## config.mk

```make
export PLATFORM = ihp-sg13g2
export DESIGN_NAME = seq_divider_flat
export DESIGN_NICKNAME = d
export VERILOG_FILES = /design/src/rtl/multdiv_pkg.sv /design/src/rtl/seq_divider_if.sv /design/src/rtl/seq_divider_div_step.sv /design/src/rtl/seq_divider.sv /design/src/flat_wrapper.sv
export SDC_FILE = /design/constraint.sdc
export NUM_CORES = 1
export LEC_CHECK = 0
export BUFFER_PORTS_ARGS = -buffer_cell sg13g2_buf_2
export CORE_UTILIZATION = 50
export CTS_CLUSTER_SIZE = 5
export DETAILED_ROUTE_END_ITERATION = 12
export GPL_TIMING_DRIVEN = 0
export HOLD_SLACK_MARGIN = 0.08
export PLACE_DENSITY = 0.79
export SYNTH_ARGS = -nofsm -noshare
export SYNTH_HDL_FRONTEND = slang
export SYNTH_SLANG_ARGS = --single-unit
```

## constraint.sdc

```tcl
create_clock -name clk -period 0.95 [get_ports clk]
set_input_delay 0.095 -clock clk [delete_from_list [all_inputs] [get_ports clk]]
set_output_delay 0.095 -clock clk [all_outputs]
set_load 0.02 [all_outputs]
```

## src/rtl/multdiv_pkg.sv

```systemverilog
// Shared constants for the sequential multiplier/divider pair.
package multdiv_pkg;
  localparam int unsigned N_DEF  = 3;
  localparam int unsigned W2_DEF = 2 * N_DEF;

  // State encodings shared with the multiplier rewrite
  localparam logic [1:0] S_IDLE   = 2'b00;
  localparam logic [1:0] S_RUN    = 2'b01;
  localparam logic [1:0] S_FINISH = 2'b11;
endpackage

```

## src/rtl/seq_divider_if.sv

```systemverilog
// Start/done handshake and operand/result bus for the sequential divider.
interface seq_divider_if
  import multdiv_pkg::*;
#(
  parameter int unsigned N = N_DEF
) ();
  logic             start;
  logic [2*N-1:0]   dividend;
  logic [N-1:0]     divisor;
  logic             busy;
  logic             done;
  logic             div_by_zero;
  logic [2*N-1:0]   quotient;
  logic [N-1:0]     remainder;

  modport master (
    output start, dividend, divisor,
    input  busy, done, div_by_zero, quotient, remainder
  );

  modport slave (
    input  start, dividend, divisor,
    output busy, done, div_by_zero, quotient, remainder
  );
endinterface

```

## src/rtl/seq_divider_div_step.sv

```systemverilog
// One combinational restoring-division iteration.
module div_step
  import multdiv_pkg::*;
#(
  parameter int unsigned N = N_DEF
) (
  input  logic [N:0]   i_r,
  input  logic         i_q_msb,
  input  logic [N-1:0] i_d,
  output logic [N:0]   o_r_next_c,
  output logic         o_q_bit_c
);
  logic [N:0] w_t;
  logic       w_ge;

  // Shift in the next dividend bit and subtract the divisor when it fits.
  // A set i_r[N] would mean the partial remainder already exceeds D, so it
  // forces the subtract; with R < D maintained it is always 0.
  always_comb begin
    w_t        = {i_r[N-1:0], i_q_msb};
    w_ge       = i_r[N] | (w_t >= {1'b0, i_d});
    o_r_next_c = w_ge ? (w_t - {1'b0, i_d}) : w_t;
    o_q_bit_c  = w_ge;
  end
endmodule

```

## src/rtl/seq_divider.sv

```systemverilog
// Sequential restoring divider: 2N-bit dividend / N-bit divisor, one
// quotient bit per clock, start/done handshake.
module seq_divider
  import multdiv_pkg::*;
#(
  parameter int unsigned N = N_DEF
) (
  input  logic         clk,
  input  logic         rst_n,
  seq_divider_if.slave bus
);
  localparam int unsigned W2 = 2 * N;
  localparam int unsigned CW = $clog2(W2) + 1;

  logic [1:0]    r_state, w_nx_state;
  logic [W2-1:0] r_q, w_nx_q;
  logic [N:0]    r_r, w_nx_r;
  logic [N-1:0]  r_d, w_nx_d;
  logic [CW-1:0] r_cnt, w_nx_cnt;
  logic          r_busy, w_nx_busy;
  logic          r_done, w_nx_done;
  logic          r_dbz, w_nx_dbz;
  logic [W2-1:0] r_quot, w_nx_quot;
  logic [N-1:0]  r_rem, w_nx_rem;

  logic [N:0]    w_r_step;
  logic          w_q_bit;
  logic [W2-1:0] w_q_shift;

  div_step #(.N(N)) u_step (
    .i_r        (r_r),
    .i_q_msb    (r_q[W2-1]),
    .i_d        (r_d),
    .o_r_next_c (w_r_step),
    .o_q_bit_c  (w_q_bit)
  );

  assign w_q_shift = {r_q[W2-2:0], w_q_bit};

  // State and datapath registers
  always_ff @(posedge clk or negedge rst_n) begin
    if (!rst_n) begin
      r_state <= S_IDLE;
      r_q     <= '0;
      r_r     <= '0;
      r_d     <= '0;
      r_cnt   <= '0;
      r_busy  <= 1'b0;
      r_done  <= 1'b0;
      r_dbz   <= 1'b0;
      r_quot  <= '0;
      r_rem   <= '0;
    end else begin
      r_state <= w_nx_state;
      r_q     <= w_nx_q;
      r_r     <= w_nx_r;
      r_d     <= w_nx_d;
      r_cnt   <= w_nx_cnt;
      r_busy  <= w_nx_busy;
      r_done  <= w_nx_done;
      r_dbz   <= w_nx_dbz;
      r_quot  <= w_nx_quot;
      r_rem   <= w_nx_rem;
    end
  end

  // Next-state and next-datapath logic; every register holds by default
  always_comb begin
    w_nx_state = r_state;
    w_nx_q     = r_q;
    w_nx_r     = r_r;
    w_nx_d     = r_d;
    w_nx_cnt   = r_cnt;
    w_nx_busy  = r_busy;
    w_nx_done  = r_done;
    w_nx_dbz   = r_dbz;
    w_nx_quot  = r_quot;
    w_nx_rem   = r_rem;

    case (r_state)
      S_IDLE: begin
        if (bus.start) begin
          w_nx_d     = bus.divisor;
          w_nx_q     = bus.dividend;
          w_nx_r     = '0;
          w_nx_cnt   = '0;
          w_nx_done  = 1'b0;
          w_nx_dbz   = 1'b0;
          w_nx_busy  = 1'b1;
          w_nx_state = (bus.divisor == '0) ? S_FINISH : S_RUN;
        end
      end
      S_RUN: begin
        w_nx_q   = w_q_shift;
        w_nx_r   = w_r_step;
        w_nx_cnt = r_cnt + CW'(1);
        if (r_cnt == CW'(W2 - 1)) begin
          w_nx_quot  = w_q_shift;
          w_nx_rem   = w_r_step[N-1:0];
          w_nx_done  = 1'b1;
          w_nx_busy  = 1'b0;
          w_nx_state = S_IDLE;
        end
      end
      S_FINISH: begin
        w_nx_quot  = '1;
        w_nx_rem   = '0;
        w_nx_dbz   = 1'b1;
        w_nx_done  = 1'b1;
        w_nx_busy  = 1'b0;
        w_nx_state = S_IDLE;
      end
      default: w_nx_state = S_IDLE;
    endcase
  end

  assign bus.busy        = r_busy;
  assign bus.done        = r_done;
  assign bus.div_by_zero = r_dbz;
  assign bus.quotient    = r_quot;
  assign bus.remainder   = r_rem;
endmodule

```

## src/flat_wrapper.sv

```systemverilog
// flat-port wrapper written by rule: the top's interface ports become plain ports
module seq_divider_flat import multdiv_pkg::*;
#(
  parameter int unsigned N = N_DEF
)
  (clk, rst_n, bus_start, bus_dividend, bus_divisor, bus_busy, bus_done, bus_div_by_zero, bus_quotient, bus_remainder);
  seq_divider_if #(.N(N)) bus_i ();
  input  logic clk;
  input  logic rst_n;
  input wire logic [$bits(bus_i.start)-1:0] bus_start;
  input wire logic [$bits(bus_i.dividend)-1:0] bus_dividend;
  input wire logic [$bits(bus_i.divisor)-1:0] bus_divisor;
  output wire logic [$bits(bus_i.busy)-1:0] bus_busy;
  output wire logic [$bits(bus_i.done)-1:0] bus_done;
  output wire logic [$bits(bus_i.div_by_zero)-1:0] bus_div_by_zero;
  output wire logic [$bits(bus_i.quotient)-1:0] bus_quotient;
  output wire logic [$bits(bus_i.remainder)-1:0] bus_remainder;
  assign bus_i.start = bus_start;
  assign bus_i.dividend = bus_dividend;
  assign bus_i.divisor = bus_divisor;
  assign bus_busy = bus_i.busy;
  assign bus_done = bus_i.done;
  assign bus_div_by_zero = bus_i.div_by_zero;
  assign bus_quotient = bus_i.quotient;
  assign bus_remainder = bus_i.remainder;
  seq_divider #(.N(N)) u_core (.clk(clk), .rst_n(rst_n), .bus(bus_i));
endmodule
```

==> summary.txt, run 1 <==
Status: complete, but fails checks
Failing checks: setup timing
YS warnings: 1
Horiz. Die Dim: 108 um
Initial antenna violation count: 0
Worst min path class: in -> reg
Num CTS Buffers: 9
Row Count: 19
Fmax: 994 MHz
DP HPWL: 3.80 mm
Largest net degree at the start of global routing: 9
Worst min-delay path endpoint: u_core.r_q[1]
Ranking of synthesized cells by area: dfrbpq_1, o21ai_1, a22oi_1
Register area share after synthesis: 0.564
Unique masters post-synth: 26
R2r startpoint: u_core.r_q[5]
Syn Inst Count: 163
Hold Crit Start: bus_dividend[1]
Max_cap viols: 0
Initial core utilization: 0.514
Worst-Margin Slew: 0.227 ns
Area share of the largest cell type after synthesis: 0.564
Vias in the first global route: 1348
Buffers & Inverters on Critical Path: 0
Clock skew: 0.00467 ns
RSZ-0062 raised after global routing: yes
Worst EP required: 1.04 ns
Final Wtd Congestion: 0.466
Syn avg cell area: 16.5 um2
Vias per cell: 6.15
Final #Nets: 239
Critical path's slowest cell: dfrbpq_2
Post-DP Area: 2980 um2
Vias: 1390
Diodes inserted: 0
Clock buffer depth: 2
Top-Level Pins: 24
Detail Route Antenna Nets: 0
Reg2reg setup slack: -0.06 ns
CP most frequent cell: o21ai_1
Levels on crit path: 5
Critical path endpoint category: register
Final core occ: 0.644
Reg clk slew, reported paths: 0.04 ns
Core area: 5240 um2
Metal3 wire length: 2.10 mm
Tapcells: 0
Share of layout cells above drive strength 1: 0.261
Final WS setup: -0.0558 ns
P_leak: 143 nW
DRC: 0
Cell family with most CP delay: compound AO/OA/AOI/OAI gates
Synth area leader: dfrbpq_1
DIE HEIGHT: 108 um
First-pass GRT wire length: 8.45 mm
Post-Synthesis Net Count: 175
IO Port Bufs: 23
Initial DRC Count: 129
Fin area: 3380 um2
Pre-antenna DRT Iters: 4
Gr ovfl total: 0
# clock sinks: 31
Root Buffer: buf_4
PD cells: 1560 nW/um2
Filler Cell Count: 242
Metal4 WL post-DR: 389 um
H-tree depth: 3
Crit Reg-Reg Endpoint: u_core.r_r[2]
Worst r2r path cells: 5
Max stage delay on crit path: 0.19 ns
Final setup fails: 7
Fin crit period: 1.01 ns
Peak VDD IR: 11.3 mV
Mapped Area: 2690 um2
Routed WL per cell: 23.8 um
Critical path start-end classification: reg -> reg
Overall Global Routing Usage: 0.0653
Final WL: 5.38 mm
Max-fanout violation count: 0
CP startpoint kind: register
Metal2 wire length: 2.89 mm
Syn-to-layout area delta: 25.3%
Synth Register Bits: 31
CTS tree: done
Cells along the critical path: nand2b_2, o21ai_1, nand2_1, mux2_1, o21ai_1
Critical Path AT: 1.09 ns
DIE AREA: 11800 um2
Crit-path max FO: 4
Hold depth: 3
Worst-Skew Late Latency: 0.22 ns
Period utilization: 1.06
Max Transition Viols Final: 0
Final hold violation count: 0
Rel. slew slack: 0.909
-- area by class of cell --
class / instances / area (um2) / share of cell area
Multi-Input combinational cell: 105 / 1020 / 0.303
Clock buffer: 9 / 131 / 0.0387
Inverter: 20 / 111 / 0.0328
Timing Repair Buffer: 56 / 533 / 0.158
Buffer: 4 / 43.5 / 0.0129
Sequential cell: 31 / 1530 / 0.453
Clock inverter: 1 / 5.44 / 0.00161
-- timing repair --
item | in CTS | in global routing
hold endpoints to repair | 5 | 0
endpoints found under the setup margin | 27 | 28
hold buffers | 4 | 0
resized for setup | 17 | 11
setup buffers | 10 | 9
pin swaps | 8 | 18
-- how the worst max path moves through the flow --
| stage | startpoint | to | slack, ns |
|---|---|---|---|
| final | u_core.r_q[5] | u_core.r_r[2] | -0.06 |
| after global routing | u_core.r_q[5] | u_core.r_q[0] | -0.12 |
| after CTS | u_core.r_q[5] | u_core.r_r[0] | -0.03 |
| after detailed placement | u_core.r_cnt[0] | u_core.bus.quotient[4] | -0.18 |
| after global placement | u_core.r_state[1] | u_core.r_d[0] | -0.05 |
| after floorplan | u_core.r_r[2] | u_core.r_r[0] | 0.08 |
-- sequential cells by signal, indices dropped and copies added, names as in the netlist --
| name | count |
|---|---|
| u_core.bus.busy | 1 |
| u_core.r_cnt | 4 |
| u_core.r_r | 4 |
| u_core.r_q | 6 |
| u_core.bus.remainder | 3 |
| u_core.bus.quotient | 6 |
| u_core.bus.done | 1 |
| u_core.r_d | 3 |
| u_core.r_state | 2 |
| u_core.bus.div_by_zero | 1 |
-- kinds of logic (layout without fill, tap and decap cells) --
family                 Yosys count  count (layout)  synth area share
buffers and inverters           27              90            0.0680
multiplexers                     2               2            0.0135
AND/OR/NAND/NOR                 51              51             0.161
AO/OA/AOI/OAI                   50              50             0.183
flip-flops                      31              31             0.564
XOR/XNOR                         2               2            0.0108
-- metrics by stage --
stage	hold slack [ns]	instances	worst slack (ns)	total power, mW	TNS [ns]
after floorplan	0.154	163	0.0817	3.83	0
after global placement	0.232	186	-0.0488	4.21	-0.122
after detailed placement	0.234	196	-0.184	4.34	-3.63
after CTS	0.0884	218	-0.0343	5.12	-0.0859
after global routing	0.0804	226	-0.115	5.58	-0.796
final	0.0902	226	-0.0558	5.28	-0.260
-- power by group --
group	switching, mW	internal [mW]	total [mW]
combinational	0.989	0.822	1.81
sequential	0.271	2.55	2.83
clock	0.292	0.348	0.641
-- worst register-to-register path, stage by stage, from the launching register on --
cell	delay, ns
dfrbpq_2	0.19
nand2b_2	0.13
o21ai_1	0.19
nand2_1	0.12
mux2_1	0.16
o21ai_1	0.08
-- metal layers --
layer | share of wire | GRT usage | up-vias
Metal3 | 0.39 | 0.0944 | 70
Metal5 | 0 | 0 | -
Metal1 | - | - | 711
Metal2 | 0.54 | 0.178 | 609
Metal4 | 0.072 | 0.000407 | 0
-- synth_stat cells --
| cell | number |
|---|---|
| dfrbpq_1 | 31 |
| o21ai_1 | 23 |
| nand2_1 | 21 |
| inv_1 | 20 |
| a22oi_1 | 17 |
| nor2_1 | 9 |
| a21oi_1 | 8 |
| buf_1 | 3 |
| buf_4 | 3 |
| nand2b_1 | 3 |
| nor2b_1 | 3 |
| and2_1 | 2 |
| mux2_1 | 2 |
| nand3_1 | 2 |
| nand4_1 | 2 |
| nor3_1 | 2 |
| or2_1 | 2 |
| xnor2_1 | 2 |
| a21o_1 | 1 |
| a221oi_1 | 1 |
| buf_2 | 1 |
| nand2b_2 | 1 |
| nand3b_1 | 1 |
| nor3_2 | 1 |
| nor4_1 | 1 |
| or3_1 | 1 |
-- cell usage in the layout (no fill, tap or decap), types with 2 or more instances in the layout --
master,synthesis,routed
buf_4,3,12
nor2b_1,3,2
buf_8,0,2
a21oi_1,8,6
mux2_1,2,2
inv_1,20,20
dlygate4sd3_1,0,4
nor2_2,0,3
nor3_1,2,2
nand4_1,2,2
nand2b_1,3,3
nand3_1,2,2
dfrbpq_2,0,6
a22oi_1,17,17
buf_1,3,23
and2_1,2,2
buf_2,1,28
o21ai_1,23,23
a21oi_2,0,2
dfrbpq_1,31,25
xnor2_1,2,2
nand2_1,21,20
nor2_1,9,6
Power figures use the tool's default switching activity.
==> run 2: changes to the inputs <==
--- a/config.mk
+++ b/config.mk
@@ -5,13 +5,13 @@
 export SDC_FILE = /design/constraint.sdc
 export NUM_CORES = 1
 export LEC_CHECK = 0
-export BUFFER_PORTS_ARGS = -buffer_cell sg13g2_buf_2
-export CORE_UTILIZATION = 50
+export CORE_UTILIZATION = 55
 export CTS_CLUSTER_SIZE = 5
 export DETAILED_ROUTE_END_ITERATION = 12
+export DONT_BUFFER_PORTS = 1
 export GPL_TIMING_DRIVEN = 0
 export HOLD_SLACK_MARGIN = 0.08
-export PLACE_DENSITY = 0.79
+export PLACE_DENSITY = 0.8
 export SYNTH_ARGS = -nofsm -noshare
 export SYNTH_HDL_FRONTEND = slang
 export SYNTH_SLANG_ARGS = --single-unit
==> run 2 against run 1 <==
The flow finishes with violations (hold timing, setup timing). Total power is 2.8% lower. Count of clock-buffer cells in the layout stayed put. Design area is 4.8% lower. Critical path type unchanged. Highest routed layer is now Metal5.
==> summary.txt, run 2 (synthesis results as in run 1) <==
Status: complete, but fails checks (unchanged)
Failing checks: hold timing, setup timing (was setup timing)
Period utilization: 1.06 (about the same)
DIE HEIGHT: 105 um (was 108 um)
Worst-Skew Late Latency: 0.22 ns (about the same)
Final hold slack: -0.0251 ns (was 0.0902 ns)
Final #Nets: 216 (was 239)
Cells along the critical path: nand2b_2, o21ai_1, buf_1, nand2_2, mux2_1, o21ai_1 (was nand2b_2, o21ai_1, nand2_1, mux2_1, o21ai_1)
Metal3 Use GR: 0.100 (was 0.0944)
DP HPWL: 3.36 mm (was 3.80 mm)
Routed WL per cell: 25.5 um (was 23.8 um)
Vias in the first global route: 1220 (was 1348)
H-tree depth: 3 (unchanged)
Num CTS Buffers: 9 (unchanged)
Horiz. Die Dim: 105 um (was 108 um)
FF/Latch Area: 1530 um2 (about the same)
Syn-to-layout area delta: 19.3% (was 25.3%)
Initial core utilization: 0.569 (was 0.514)
Share of layout cells above drive strength 1: 0.187 (was 0.261)
Detail Route Antenna Nets: 0 (unchanged)
Fmax: 998 MHz (was 994 MHz)
First-pass GRT wire length: 8.13 mm (was 8.45 mm)
Max-fanout violation count: 0 (unchanged)
Crit-path max FO: 5 (was 4)
Critical path endpoint category: register (unchanged)
Metal2 GRT Util: 0.190 (was 0.178)
Rel. slew slack: 0.919 (was 0.909)
CTS tree: done (unchanged)
Non-Filler Instances: 203 (was 226)
Cells after DPL: 168 (was 196)
P_leak: 115 nW (was 143 nW)
Filler Cell Count: 230 (was 242)
Top-Level Pins: 24 (unchanged)
Hold_buf cts: 9 (was 4)
Root Buffer: buf_4 (unchanged)
Vias: 1337 (was 1390)
Most frequent cells in the layout: o21ai_1, dfrbpq_1, inv_1 (was buf_2, dfrbpq_1, buf_1, o21ai_1)
Initial antenna violation count: 0 (unchanged)
IO Port Bufs: 0 (was 23)
Critical Path AT: 1.09 ns (about the same)
Cell family with most CP delay: compound AO/OA/AOI/OAI gates (unchanged)
Diodes inserted: 0 (unchanged)
GRT Metal4 Usage: 0 (was 0.000407)
Core area: 4740 um2 (was 5240 um2)
Multi-input combinational cell area: 1030 um2 (was 1020 um2)
CP most frequent cell: o21ai_1 (unchanged)
Worst min path class: in -> async (was in -> reg)
Overall Global Routing Usage: 0.0697 (was 0.0653)
Max_cap viols: 0 (unchanged)
Row Count: 18 (was 19)
Final WS setup: -0.0524 ns (was -0.0558 ns)
Vias per cell: 6.59 (was 6.15)
Initial DRC Count: 83 (was 129)
Clock skew: 0.00378 ns (was 0.00467 ns)
Peak VDD IR: 10.9 mV (was 11.3 mV)
Pre-antenna DRT Iters: 4 (unchanged)
Buffers & Inverters on Critical Path: 1 (was 0)
Max stage delay on crit path: 0.19 ns (about the same)
Largest net degree at the start of global routing: 32 (was 9)
RSZ-0062 raised after global routing: yes (unchanged)
Final setup fails: 5 (was 7)
Worst-Margin Slew: 0.202 ns (was 0.227 ns)
Reg clk slew, reported paths: 0.04 ns (about the same)
Gr ovfl total: 0 (unchanged)
Final hold violation count: 31 (was 0)
Tapcells: 0 (unchanged)
Final Wtd Congestion: 0.504 (was 0.466)
Worst EP required: 1.04 ns (about the same)
CP startpoint kind: register (unchanged)
# clock sinks: 31 (unchanged)
Final WL: 5.18 mm (was 5.38 mm)
Critical path start-end classification: reg -> reg (unchanged)
DIE AREA: 11000 um2 (was 11800 um2)
Critical path's slowest cell: dfrbpq_2 (unchanged)
Max Transition Viols Final: 0 (unchanged)
Clock buffer depth: 2 (unchanged)
Global route hottest layer: Metal2 (unchanged)
PD cells: 1600 nW/um2 (was 1560 nW/um2)
Fin crit period: 1.00 ns (was 1.01 ns)
DRC: 0 (unchanged)
==> run 2: cell count changes in the layout (fill, tap and decap cells not counted), moves of 2 or more <==
cell / delta
buf_2: -25
dlygate4sd3_1: +5
buf_1: -4
buf_4: +2
dfrbpq_1: -2
dfrbpq_2: +2
==> run 2: path summary, 6_finish.rpt <==
kind	startpoint	end	slack, ns	cells past startpoint
max	u_core.r_q[5]	u_core.bus.remainder[2]	-0.05	6
min	rst_n	u_core.r_d[0]	-0.03	0
max reg2reg	u_core.r_q[5]	u_core.bus.remainder[2]	-0.05	6
min reg2reg	u_core.r_r[2]	u_core.r_r[2]	0.30	2
max in group asynchronous	rst_n	u_core.bus.quotient[3]	0.95	0
min in group clk	bus_start	u_core.r_q[4]	0.10	3
==> run 2: stage by stage <==
stage | cell area (um2) | power (mW) | TNS (ns) | setup WS (ns) | utilization
floorplan | 2690 | 3.83 | 0 | 0.0817 | -
global placement | 2690 | 4.06 | -0.0910 | -0.0616 | 0.569
detailed placement | 2730 | 4.18 | -2.94 | -0.197 | 0.577
CTS | 3180 | 5.04 | -0.0340 | -0.0298 | 0.672
global route | 3210 | 5.44 | -0.856 | -0.119 | 0.679
finish | 3210 | 5.13 | -0.142 | -0.0524 | 0.679
==> run 2: routing by layer <==
metal   wire length [um]  vias up
Metal1                 -      663
Metal2              2840      616
Metal3              2110       56
Metal4               215        2
Metal5                19        -
==> run 2: layout make-up <==
| cell class | count | area share |
|---|---|---|
| clock buffers | 9 | 0.0407 |
| repair buffers | 32 | 0.109 |
| plain buffers | 5 | 0.0181 |
| inverters | 20 | 0.0344 |
| flip-flops and latches | 31 | 0.477 |
| multi-input cells | 105 | 0.319 |
| clock inverters | 1 | 0.00169 |
==> run 2: what timing repair did <==
| item | 4_1_cts | 5_1_grt |
|---|---|---|
| resized for setup | 18 | 11 |
| pin swaps | 10 | 13 |
| endpoints found under the setup margin | 28 | 29 |
| endpoints found under the hold margin | 41 | 31 |
| setup buffers | 16 | 5 |
==> run 2: power by group <==
part	internal [mW]	switching (mW)
Combinational	0.715	0.800
Clock	0.348	0.289
Sequential	2.57	0.413
Total	3.63	1.50
==> run 3: changes to the inputs <==
==> constraint.sdc (replaced) <==
create_clock -name clk -period 0.8 [get_ports clk]
set_input_delay 0.08 -clock clk [delete_from_list [all_inputs] [get_ports clk]]
set_output_delay 0.08 -clock clk [all_outputs]
set_load 0.02 [all_outputs]
==> run 3 against run 2 <==
Register-to-register slack worse by 0.13 ns. Die area stayed put. Non-clock buffer count is 9 higher. Design area is 8.2% higher. Clock skew is 0.0041 ns higher. Global-route usage is 1.2 points higher. Worst hold slack worse by 0.017 ns. The flow still finishes with violations (hold timing, setup timing). Sequential share of layout area is 3.6 points lower.
==> summary.txt, run 3 (synthesis results as in run 1) <==
Status: complete, but fails checks (unchanged)
Failing checks: hold timing, setup timing (unchanged)
DIE HEIGHT: 105 um (unchanged)
Gr ovfl total: 0 (unchanged)
Vias per cell: 6.59 (about the same)
Critical Path AT: 1.07 ns (was 1.09 ns)
DRC: 0 (unchanged)
DIE AREA: 11000 um2 (unchanged)
Critical path endpoint category: register (unchanged)
Num CTS Buffers: 9 (unchanged)
Most frequent cells in the layout: buf_1, o21ai_1, dfrbpq_1 (was o21ai_1, dfrbpq_1, inv_1)
Initial antenna violation count: 0 (unchanged)
Reg2reg setup slack: -0.18 ns (was -0.05 ns)
Vias in the first global route: 1373 (was 1220)
Final #Nets: 225 (was 216)
Setup crit start: u_core.r_r[3] (was u_core.r_q[5])
Max_cap viols: 0 (unchanged)
Clock buffer depth: 2 (unchanged)
CP startpoint kind: register (unchanged)
Syn-to-layout area delta: 29.0% (was 19.3%)
Diodes inserted: 0 (unchanged)
P_leak: 111 nW (was 115 nW)
PD cells: 1870 nW/um2 (was 1600 nW/um2)
Routed WL per cell: 28.5 um (was 25.5 um)
Final core occ: 0.734 (was 0.679)
Vias: 1431 (was 1337)
PnR Total Power: 6.51 mW (was 5.13 mW)
Non-Filler Instances: 217 (was 203)
Crit-path max FO: 5 (unchanged)
Share of layout cells above drive strength 1: 0.263 (was 0.187)
Period utilization: 1.23 (was 1.06)
Fin crit period: 0.982 ns (was 1.00 ns)
Row Count: 18 (unchanged)
DP HPWL: 3.49 mm (was 3.36 mm)
Max Transition Viols Final: 0 (unchanged)
Worst-Skew Late Latency: 0.22 ns (about the same)
Rel. slew slack: 0.921 (was 0.919)
Peak VDD IR: 13.2 mV (was 10.9 mV)
Final WL: 6.19 mm (was 5.18 mm)
Post-route setup TNS: -2.55 ns (was -0.142 ns)
Fmax: 1020 MHz (was 998 MHz)
Max-fanout violation count: 0 (unchanged)
Max stage delay on crit path: 0.20 ns (was 0.19 ns)
Final hold violation count: 31 (unchanged)
Final setup fails: 25 (was 5)
Core area: 4740 um2 (unchanged)
Horiz. Die Dim: 105 um (unchanged)
Tapcells: 0 (unchanged)
Cells after DPL: 168 (unchanged)
Final hold slack: -0.0425 ns (was -0.0251 ns)
Final Wtd Congestion: 0.492 (was 0.504)
Fin area: 3480 um2 (was 3210 um2)
Crit Reg-Reg Endpoint: u_core.r_r[0] (was u_core.bus.remainder[2])
Cells along the critical path: or2_2, a221oi_1, a21oi_2, xnor2_1, o21ai_1 (was nand2b_2, o21ai_1, buf_1, nand2_2, mux2_1, o21ai_1)
Critical path start-end classification: reg -> reg (unchanged)
IO Port Bufs: 0 (unchanged)
Worst r2r path cells: 5 (was 6)
Critical path's slowest cell: dfrbpq_1 (was dfrbpq_2)
Worst min path class: in -> async (unchanged)
Reg clk slew, reported paths: 0.04 ns (about the same)
Worst-Margin Slew: 0.199 ns (was 0.202 ns)
Detail Route Antenna Nets: 0 (unchanged)
Final WS setup: -0.182 ns (was -0.0524 ns)
R2r startpoint: u_core.r_r[3] (was u_core.r_q[5])
Clock skew: 0.00787 ns (was 0.00378 ns)
Overall Global Routing Usage: 0.0813 (was 0.0697)
Place WS: -0.364 ns (was -0.197 ns)
Worst EP required: 0.88 ns (was 1.04 ns)
Initial DRC Count: 132 (was 83)
Post-DP Area: 2740 um2 (was 2730 um2)
CTS tree: done (unchanged)
Most common cell after layout, fill and taps aside: buf_1
Initial core utilization: 0.569 (unchanged)
Root Buffer: buf_4 (unchanged)
Largest net degree at the start of global routing: 32 (unchanged)
# clock sinks: 31 (unchanged)
Top-Level Pins: 24 (unchanged)
Hold_buf cts: 10 (was 9)
Pre-antenna DRT Iters: 4 (unchanged)
RSZ-0062 raised after global routing: yes (unchanged)
H-tree depth: 3 (unchanged)
First-pass GRT wire length: 9.34 mm (was 8.13 mm)
==> run 3: cell types whose count changed in the layout (fill, tap and decap cells not counted), sizes merged <==
| cell | previous run | this run |
|---|---|---|
| dlygate4sd2 | 0 | 1 |
| buf | 37 | 50 |
==> run 3: routing by layer <==
metal / track usage / share of wire / wire [um]
Metal2: 0.222 / 0.50 / 3110
Metal3: 0.110 / 0.38 / 2370
Metal4: 0.00938 / 0.11 / 704
Metal5: 0 / 0 / 0
==> run 3: timing repair <==
| item | 4_1_cts | 5_1_grt |
|---|---|---|
| resized for setup | 39 | 17 |
| pin swaps | 23 | 18 |
| setup buffers | 25 | 11 |
| hold endpoints to repair | 42 | 31 |
| setup endpoints to repair | 31 | 31 |
==> run 3: worst max-delay path, delay by kind of cell (launching register included) <==
family                    cells  cell delay (ns)
DFF                           1             0.20
AOI/OAI and AO/OA             3             0.34
xor gates and xnor gates      1             0.14
and+or+nand+nor               1             0.18
==> run 3: final cells by class <==
cell class                      instances  area (um2)
Sequential cell                        31        1530
Fill cell                             176        1260
Multi-Input combinational cell        105        1090
Timing Repair Buffer                   43         537
Clock buffer                           14         167
Inverter                               20         116
Buffer                                  3        32.7
Clock inverter                          1        5.44
==> run 3: how the worst max path moves through the flow <==
stage / cells after the start / endpoint / slack [ns]
6_report: 5 / u_core.r_r[0] / -0.18
5_1_grt: 5 / u_core.bus.remainder[0] / -0.27
4_1_cts: 5 / u_core.r_r[0] / -0.17
3_5_place_dp: 7 / u_core.r_r[1] / -0.36
3_3_place_gp: 6 / u_core.bus.remainder[0] / -0.17
2_1_floorplan: 6 / u_core.r_r[0] / -0.06
==> run 3: report_power, final <==
group / switching, mW / internal (mW)
combinational: 1.08 / 0.980
sequential: 0.531 / 3.04
clock: 0.385 / 0.485
total: 2.00 / 4.51
